### config.mk
export PLATFORM = asap7
export DESIGN_NAME = bubble_sort_engine
export DESIGN_NICKNAME = d
export VERILOG_FILES = /design/src/rtl/bubble_sort_engine.sv
export SDC_FILE = /design/constraint.sdc
export NUM_CORES = 1
export LEC_CHECK = 0
export BUFFER_PORTS_ARGS = -buffer_cell BUFx2_ASAP7_75t_R
export CORE_MARGIN = 3
export CORE_UTILIZATION = 25
export CORNER = BC
export CTS_CLUSTER_DIAMETER = 30
export DETAILED_ROUTE_END_ITERATION = 12
export SYNTH_ARGS = -nofsm -noshare
export SYNTH_HDL_FRONTEND = slang
export SYNTH_SLANG_ARGS = --single-unit
### constraint.sdc
# times in ps, capacitances in fF
create_clock -name clk -period 270 [get_ports clk]
set_input_delay 0 -clock clk [delete_from_list [all_inputs] [get_ports clk]]
set_output_delay 0 -clock clk [all_outputs]
set_load 0.5 [all_outputs]
### src/rtl/bubble_sort_engine.sv
// In-place bubble sort of DEPTH words held in a single-port, sync-read RAM.
// Signed or unsigned keys, runtime sort direction, early exit, swap/pass statistics.
module bubble_sort_engine #(
  parameter int WIDTH  = 8,
  parameter int DEPTH  = 16,
  parameter int SIGNED = 0,
  localparam int AW    = $clog2(DEPTH),
  localparam int SCW   = $clog2(DEPTH * (DEPTH - 1) / 2 + 1)
) (
  input  logic             clk,
  input  logic             rst,
  input  logic             start,
  input  logic             descend,
  output logic [AW-1:0]    mem_addr,
  output logic             mem_rd,
  output logic             mem_wr,
  output logic [WIDTH-1:0] mem_wdata,
  input  logic [WIDTH-1:0] mem_rdata,
  output logic             busy,
  output logic             done,
  output logic [SCW-1:0]   swap_count,
  output logic [AW-1:0]    pass_count
);

  // state | meaning
  // IDLE  | waiting for start
  // INIT  | clear counters and statistics, latch sort direction
  // RD_A  | read word j
  // RD_B  | capture word j, read word j+1
  // CMP   | capture word j+1, decide whether the pair is out of order
  // WR_A  | write word j+1's value to address j
  // WR_B  | write word j's value to address j+1, count the swap
  // NEXT  | advance j, or close the pass and decide on early exit
  // DONE  | one-cycle completion pulse
  typedef enum logic [3:0] {
    IDLE, INIT, RD_A, RD_B, CMP, WR_A, WR_B, NEXT, DONE
  } state_t;

  state_t           state;
  logic [AW-1:0]    i;
  logic [AW-1:0]    j;
  logic [AW-1:0]    last_j;
  logic [WIDTH-1:0] a;
  logic [WIDTH-1:0] b;
  logic             ord;
  logic             swapped;
  logic             a_gt;
  logic             a_lt;
  logic             swap_hit;

  // Each pass shrinks by one, so j+1 stays inside the array.
  assign last_j = AW'(DEPTH - 2) - i;

  always_comb begin
    a_gt = 1'b0;
    a_lt = 1'b0;
    if (SIGNED != 0) begin
      a_gt = $signed(a) > $signed(mem_rdata);
      a_lt = $signed(a) < $signed(mem_rdata);
    end else begin
      a_gt = a > mem_rdata;
      a_lt = a < mem_rdata;
    end
  end

  // Strict compare keeps equal keys in place.
  assign swap_hit = ord ? a_lt : a_gt;

  assign mem_addr  = (state == RD_B || state == WR_B) ? j + AW'(1) : j;
  assign mem_wdata = (state == WR_B) ? a : b;

  always_ff @(posedge clk or negedge rst) begin
    if (!rst) begin
      state      <= IDLE;
      i          <= '0;
      j          <= '0;
      a          <= '0;
      b          <= '0;
      ord        <= 1'b0;
      swapped    <= 1'b0;
      swap_count <= '0;
      pass_count <= '0;
      mem_rd     <= 1'b0;
      mem_wr     <= 1'b0;
      busy       <= 1'b0;
      done       <= 1'b0;
    end else begin
      case (state)
        IDLE: begin
          done <= 1'b0;
          if (start) begin
            state <= INIT;
            busy  <= 1'b1;
          end
        end
        INIT: begin
          i          <= '0;
          j          <= '0;
          swap_count <= '0;
          pass_count <= '0;
          swapped    <= 1'b0;
          ord        <= descend;
          if (DEPTH < 2) begin
            state <= DONE;
            busy  <= 1'b0;
            done  <= 1'b1;
          end else begin
            state  <= RD_A;
            mem_rd <= 1'b1;
          end
        end
        RD_A: state <= RD_B;
        RD_B: begin
          a      <= mem_rdata;
          mem_rd <= 1'b0;
          state  <= CMP;
        end
        CMP: begin
          b <= mem_rdata;
          if (swap_hit) begin
            state  <= WR_A;
            mem_wr <= 1'b1;
          end else begin
            state <= NEXT;
          end
        end
        WR_A: state <= WR_B;
        WR_B: begin
          mem_wr     <= 1'b0;
          swap_count <= swap_count + SCW'(1);
          swapped    <= 1'b1;
          state      <= NEXT;
        end
        NEXT: begin
          if (j < last_j) begin
            j      <= j + AW'(1);
            state  <= RD_A;
            mem_rd <= 1'b1;
          end else begin
            pass_count <= pass_count + AW'(1);
            if (!swapped || i == AW'(DEPTH - 2)) begin
              state <= DONE;
              busy  <= 1'b0;
              done  <= 1'b1;
            end else begin
              i       <= i + AW'(1);
              j       <= '0;
              swapped <= 1'b0;
              state   <= RD_A;
              mem_rd  <= 1'b1;
            end
          end
        end
        DONE: begin
          done  <= 1'b0;
          state <= IDLE;
        end
        default: begin
          state  <= IDLE;
          mem_rd <= 1'b0;
          mem_wr <= 1'b0;
          busy   <= 1'b0;
          done   <= 1'b0;
        end
      endcase
    end
  end

endmodule

---- After elaboration in Yosys (flattened, before gate mapping) ----
Cells that the tools add are included.
storage, ports and cells
  register bits after elaboration ......... 45
  input port bits ......................... 12
  output and inout port bits .............. 27
  logic and storage cells ................. 91
cells by class
  $add $sub $neg .......................... 5
  magnitude comparators ................... 3
  equality and inequality tests ........... 15
  muxes and demuxes ....................... 32
  bitwise logic cells ..................... 4
  reductions and logical operators ........ 19
operator list
  cell                   number
  $mux W4                9
  $pmux W4 S8            1
  $pmux W4 S2            3
  $eq A4 B3 Y1 const B   4
  $pmux W7 S2            1
  $reduce_or A7 Y1       2
  $add A4 B1 Y4 const B  3
  $reduce_or A6 Y1       2
  $mux W1                11
  $ne A2 B2 Y1 const B   5
  $pmux W1 S3            3
  $reduce_and A3 Y1      3
  $eq A4 B2 Y1 const B   2
  $eq A4 B4 Y1 const B   2
  $gt A8 B8 Y1           1
  $lt A8 B8 Y1           1
  $mux W8                1
  $reduce_and A2 Y1      4
  $add A7 B1 Y7 const B  1
  $eq A4 B1 Y1 const B   1
  $logic_not A4 Y1       1
  $lt A4 B4 Y1           1
  $not A1 Y1             4
  $pmux W1 S2            2
  other kinds (8)        10

---- Logic depth before layout (Yosys ltp) ----
Gate-level depths: netlist of run 1.
  word-level depth ........................ 5
  depth in mapped cells ................... 8
  depth with buffers taken out ............ 6

---- Least setup slack after synthesis of run 1 ----
OpenSTA, ideal clock, no wires.
  path type ............................... register -> register
  start point ............................. reg i[0]
  end point ............................... reg j[2]
  arrival ................................. 202.7 ps
  path slack .............................. 52.7 ps
  stages on the path, launching flop included .. 8
  path buffers ............................ 1
  period minus slack after synthesis ...... 217.3 ps
  cells stage by stage .................... DFFASRHQNx1 -> INVx1 -> AO221x1 -> AND4x1 -> OA211x2 -> BUFx6f -> AO221x1 -> AO21x2
between the ends
  longest elaborated chain between the ends .. 4
ends and longest elaborated chain
  element                                             RTL line  source
  from (decl)                                         40        logic [AW-1:0] i;
  from (signal assigned)                              146       i <= i + AW'(1);
  $sub A4 B4 Y4 or $eq A4 B4 Y1 (tied branches)       52, 141
  $lt A4 B4 Y1 or $logic_or A1 B1 Y1 (tied branches)  135, 141
  $mux W4 or $ne A3 B3 Y1 (tied branches)             n/a
  $pmux W4 S2 or $reduce_and A2 Y1 (tied branches)    n/a
  to (signal assigned)                                136       j <= j + AW'(1);
  to (decl)                                           41        logic [AW-1:0] j;
Several ways; a longest one is shown, not always the timed one.
A chain may end at the register's enable or synchronous reset.

---- Worst setup path in the final report of run 1 ----
  start point ............................. reg state[1]
  end point ............................... out mem_addr[2]
between the ends
  longest elaborated chain between the ends .. 3
ends and longest elaborated chain
  element                                       RTL line  source
  from (decl)                                   39        state_t state;
  from (signal assigned)                        74        state <= IDLE;
  from (signal assigned)                        92        state <= INIT;
  from (signal assigned)                        104       state <= DONE;
  $eq A4 B2 Y1 or $eq A4 B3 Y1 (tied branches)  69        assign mem_addr = (state == RD_B || state == WR_B) ? j + AW'(1) : j;
  $logic_or A1 B1 Y1 *                          69
  $mux W4 *                                     69
  to (decl)                                     14        output logic [AW-1:0] mem_addr,
Mark *: on every way between the ends. The rest lies on a longest branch, timed or not.

==> metrics.txt, run 1 <==
largest net degree at the start of global routing 34; Syn Area/Cell 0.140 um2; DP Worst Slack 34.2 ps; Die Wd 18.9 um; Synth cell types 34; CTS tree built; Initial DRC Count 91; Worst EP required 270 ps; synthesized cell area 41.9 um2; LEAKAGE 26.4 nW; H-tree levels 2; Placed Area 48.9 um2; DRT Pass-1 Iters 3; Slew Viols, Final 0; I/O pin count 39; dominant cell type by area after synthesis DFFASRHQNx1; top cell type's share of synthesized area 0.407; Fin Hold WS 5.13 ps; worst-path maximum fanout 19; Cell Pwr Density 26800 nW/um2; HP Class primary input to register; status finished clean; wire per inst 1.90 um; register bit total from synthesis 45; Ant. Diodes 0; TritonCTS Buffers 5; Remaining DRCs 0; Vert. Die Dim 18.9 um; main flop type after synthesis DFFASRHQNx1; worst setup margin 14.0 ps; count leader, synth DFFASRHQNx1; Clock Sinks 45; WL final 980 um; first-pass GRT wire length 1.54 mm; Vias 3251; critical path startpoint category register; dpl hpwl 709 um; Slew Limit Headroom 0.617; Setup-failing EPs final 0; Clock transition at path regs 20 ps; Nets 436; max-cap viol count 0; Syn-to-layout area delta 25.7%; share of layout cells above drive strength 1 0.411; Final Hold Vio Count 0; Setup Total Neg Slack 0 ps; placer congestion estimate 0.543; Total GRT Usage 0.0325; clk buf depth 2; PortBufs 38; most frequent cells after synthesis DFFASRHQNx1 (45), AO21x1 (29), INVx1 (28); Syn Inst Count 299; minimum clock period 256 ps; Vias/cell 6.29; Routed Antenna Nets 0; synth warn 1; Filler cells 775; top cells by area, synth DFFASRHQNx1 (41%), AO21x1 (6.1%), AND2x2 (5.0%); Slew @ Worst Pin 122 ps; die area 359 um2; RSZ-0062 raised after global routing no; WP data arrival 256 ps; postcts setup bufs 0; vias in the first global route 3014; sequential share of the synthesized area 0.407; VDD IR max 5.67 mV; number of core rows 47; clock root buffer BUFx4; initial core utilization 0.256; fmax 3910 MHz; gr ovfl total 0; Core ar. 164 um2; fin util 0.322; Final period util 0.948; worst setup path class register to output port; post-route cell area 52.7 um2; crit end category output port; worst skew pair latency 43 ps; clk_skew 2.83 ps; FFs w/ async S/R, synth 1.00
metal layers:
metal,track usage,routed length (um),part of all wire
M2,0.0706,382,0.39
M4,0.0206,119,0.12
M7,0,0,0
M3,0.0620,465,0.47
M5,0.00516,12,0.012
M6,0,0,0
through the flow:
| stage | cells | power, mW |
|---|---|---|
| 3_3_place_gp | 469 | 1.22 |
| 3_5_place_dp | 469 | 1.23 |
| 6_report | 517 | 1.41 |
| 4_1_cts | 517 | 1.42 |
| 5_1_grt | 517 | 1.48 |
| 2_1_floorplan | 343 | 1.08 |
path summary, 6_finish.rpt:
path,start,to,slack (ps),cells after the start
max,state[1],mem_addr[2],14,7
min,descend,ord,5,5
max reg2reg,j[0],pass_count[0],30,6
min reg2reg,mem_rd,mem_rd,40,1
max in group asynchronous,rst,b[1],199,5
min in group asynchronous,rst,a[7],10,4
layout make-up:
type | count | area [um2] | area share
multi-input cells | 210 | 22.3 | 0.424
flip-flops and latches | 45 | 17.1 | 0.324
repair buffers | 89 | 6.62 | 0.126
well taps | 94 | 2.74 | 0.0520
tie cells | 45 | 1.97 | 0.0374
inverters | 28 | 1.22 | 0.0233
clock buffers | 6 | 0.744 | 0.0141
cell families after synthesis:
kind of cell | share of synthesized area
simple gates | 0.206
other cells | 0.00104
compound gates | 0.278
flops | 0.407
xor+xnor | 0.0459
buf+inv | 0.0595
fa+ha+maj | 0.00313
power by group:
part	internal (mW)	switching, mW
logic	0.459	0.360
clock network	0.0697	0.0793
registers	0.329	0.115
state kept, by name, indices dropped and copies added (netlist names):
| signal | count |
|---|---|
| busy | 1 |
| mem_wr | 1 |
| state | 4 |
| b | 8 |
| ord | 1 |
| swap_count | 7 |
| j | 4 |
| mem_rd | 1 |
| pass_count | 4 |
| swapped | 1 |
| done | 1 |
| a | 8 |
| i | 4 |
what timing repair did:
item / 4_1_cts / 5_1_grt
hold buffers: 42 / 0
endpoints found under the hold margin: 64 / 0
resized for setup: 0 / 0
layout by cell type, fill, tap and decap left out, drive strengths merged, types with 12 or more instances in the layout:
master     instances
AND3              12
BUF               95
AO21              30
INV               28
OR3               17
TIEHI             45
OA21              20
AND2              24
NOR2              14
DFFASRHQN         45
NAND2             14
critical path, cell delays in order, from the launching register on:
cell         delay [ps]
DFFASRHQNx1          69
BUFx3                28
OR4x1                26
BUFx3                26
AND2x2               25
OAI21x1               9
AND2x2               15
BUFx2                12
Power figures use the tool's default switching activity.
==> run 2, diff against run 1 <==
CELL_PAD_IN_SITES_DETAIL_PLACEMENT = 0   (was unset)
CELL_PAD_IN_SITES_GLOBAL_PLACEMENT = 2   (was unset)
PLACE_DENSITY_LB_ADDON = 0.1   (was unset)
==> run 2 against run 1 <==
Flip-flop and latch count is the same. Core utilization grew 0.20 points. Die area unchanged. Wire length is 9.2% higher. Cell count is 0.39% higher. Clock power is 28% higher. Sequential share of layout area down 0.20 points. First-iteration DRC count decreased by 8.8%. Clock skew increased by 0.41 ps. Largest cell class unchanged. Worst setup slack improved by 0.59 ps. Critical path depth is 1 lower.
==> metrics.txt, run 2 (same netlist as run 1, synthesis figures left out) <==
status finished clean; clk buf depth 2 (unchanged); Cell Pwr Density 27500 nW/um2 (+2.7%); WL final 1.07 mm (+9.2%); first-pass GRT wire length 1.64 mm (+6.6%); Syn-to-layout area delta 26.4%; share of layout cells above drive strength 1 0.414 (+0.00277); minimum clock period 255 ps (-0.589 ps); number of core rows 47 (unchanged); initial core utilization 0.256 (unchanged); Remaining DRCs 0 (unchanged); Setup Total Neg Slack 0 ps (unchanged); largest registers a: 8 flops, b: 8 flops, swap_count: 7 flops; largest net degree at the start of global routing 41 (+21%); Vias 3173 (-2.4%); Nets 436 (unchanged); crit end category output port; Initial DRC Count 83 (-8.8%); RSZ-0062 raised after global routing no; wire per inst 2.06 um (+8.8%); die area 359 um2 (unchanged); TritonCTS Buffers 5 (unchanged); Critical path origin state[2]; PortBufs 38 (unchanged); Final Hold Vio Count 0 (unchanged); M3 WL 517 um (+11%); Die Wd 18.9 um (unchanged); Setup-failing EPs final 0 (unchanged); WL M2 451 um (+18%); # placed instances 469 (unchanged); gr ovfl total 0 (unchanged); Routed Antenna Nets 0 (unchanged); Vert. Die Dim 18.9 um (unchanged); worst-path maximum fanout 12 (-7); M4 wire len 76 um (-36%); H-tree levels 2 (unchanged); I/O pin count 39 (unchanged); clock root buffer BUFx4; fmax 3920 MHz (+0.23%); fin util 0.324 (+0.00196); Clock Sinks 45 (unchanged); Clock transition at path regs 22 ps (+2 ps); CTS tree built; r2r startpoint j[0]; most frequent cells in the layout BUFx2 (80), DFFASRHQNx1 (45), TIEHIx1 (45), AO21x1 (29), INVx1 (28); Slew @ Worst Pin 143 ps (+20.7 ps); Ant. Diodes 0 (unchanged); max-cap viol count 0 (unchanged); Slew Limit Headroom 0.553 (-0.0645); Power Total 1.46 mW (+3.3%); Core ar. 164 um2 (unchanged); worst setup path class register to output port; worst skew pair latency 45 ps (+2 ps); clk_skew 3.24 ps (+0.405 ps); placer congestion estimate 0.512 (-5.8%); vias in the first global route 2927 (-2.9%); dpl hpwl 763 um (+7.6%); LEAKAGE 26.7 nW (+1.1%); Final period util 0.946 (-0.00218); DRT Pass-1 Iters 4 (+1); VDD IR max 4.85 mV (-15%); Vias/cell 6.11 (-2.8%); Worst EP required 270 ps (about the same); critical path startpoint category register; Total GRT Usage 0.0362 (+0.00367); Slew Viols, Final 0 (unchanged); WP data arrival 255 ps (about the same); HP Class primary input to async pin; Finished Layout Cells 519 (+0.39%); commonest non-fill, non-tap cell in the layout BUFx2
[run 2: changes by cell type in the layout (fill, tap and decap cells not counted)]
cell | previous run | this run
INVx4 | 0 | 1
BUFx12 | 1 | 2
[run 2: path summary, 6_finish.rpt]
check                           cells past startpoint            end  slack, ps
worst max-delay path                                6   mem_wdata[7]         15
min in group clk                                    5           a[3]          7
worst min register to register                      1         mem_rd         40
max in group asynchronous                           4  pass_count[0]        208
worst max register to register                      6  pass_count[0]         31
worst min-delay path                                3           j[3]          3
[run 2: critical path, cell delays in order, from the launching register on]
cell and delay, ps:
DFFASRHQNx1 73, NOR2x1 28, AND3x1 40, BUFx3 25, AND2x2 17, AOI21x1 7, BUFx2 17
[run 2: metal layers]
| metal | global-route usage | part of all wire |
|---|---|---|
| M5 | 0.00857 | 0.023 |
| M6 | 0 | 0 |
| M2 | 0.0773 | 0.42 |
| M4 | 0.0191 | 0.071 |
| M7 | 0 | 0 |
| M3 | 0.0709 | 0.48 |
[run 2: area by class of cell]
class / count / area, um2
Fill cell: 818 / 111
Multi-Input combinational cell: 210 / 22.3
Sequential cell: 45 / 17.1
Timing Repair Buffer: 89 / 6.62
Tap cell: 94 / 2.74
Tie cell: 45 / 1.97
Inverter: 28 / 1.22
Clock buffer: 7 / 0.977
Clock inverter: 1 / 0.0875
[run 2: per-stage QoR]
stage,cell area (um2),hold WS [ps],setup WS [ps]
CTS,53.0,4.47,10.1
floorplan,43.8,-16.9,52.7
finish,53.0,2.78,14.6
global route,53.0,5.54,1.71
global placement,48.9,16.6,34.4
detailed placement,48.9,16.6,33.9
[run 2: repair_timing]
action / 4_1_cts / 5_1_grt
hold endpoints to repair: 64 / 0
gates resized for setup: 0 / 0
setup buffers: 0 / 0
hold buffers: 42 / 0
[run 2: report_power, final]
| part | internal [mW] | switching (mW) |
|---|---|---|
| clock | 0.0968 | 0.0939 |
| sequential | 0.329 | 0.117 |
| combinational | 0.462 | 0.359 |
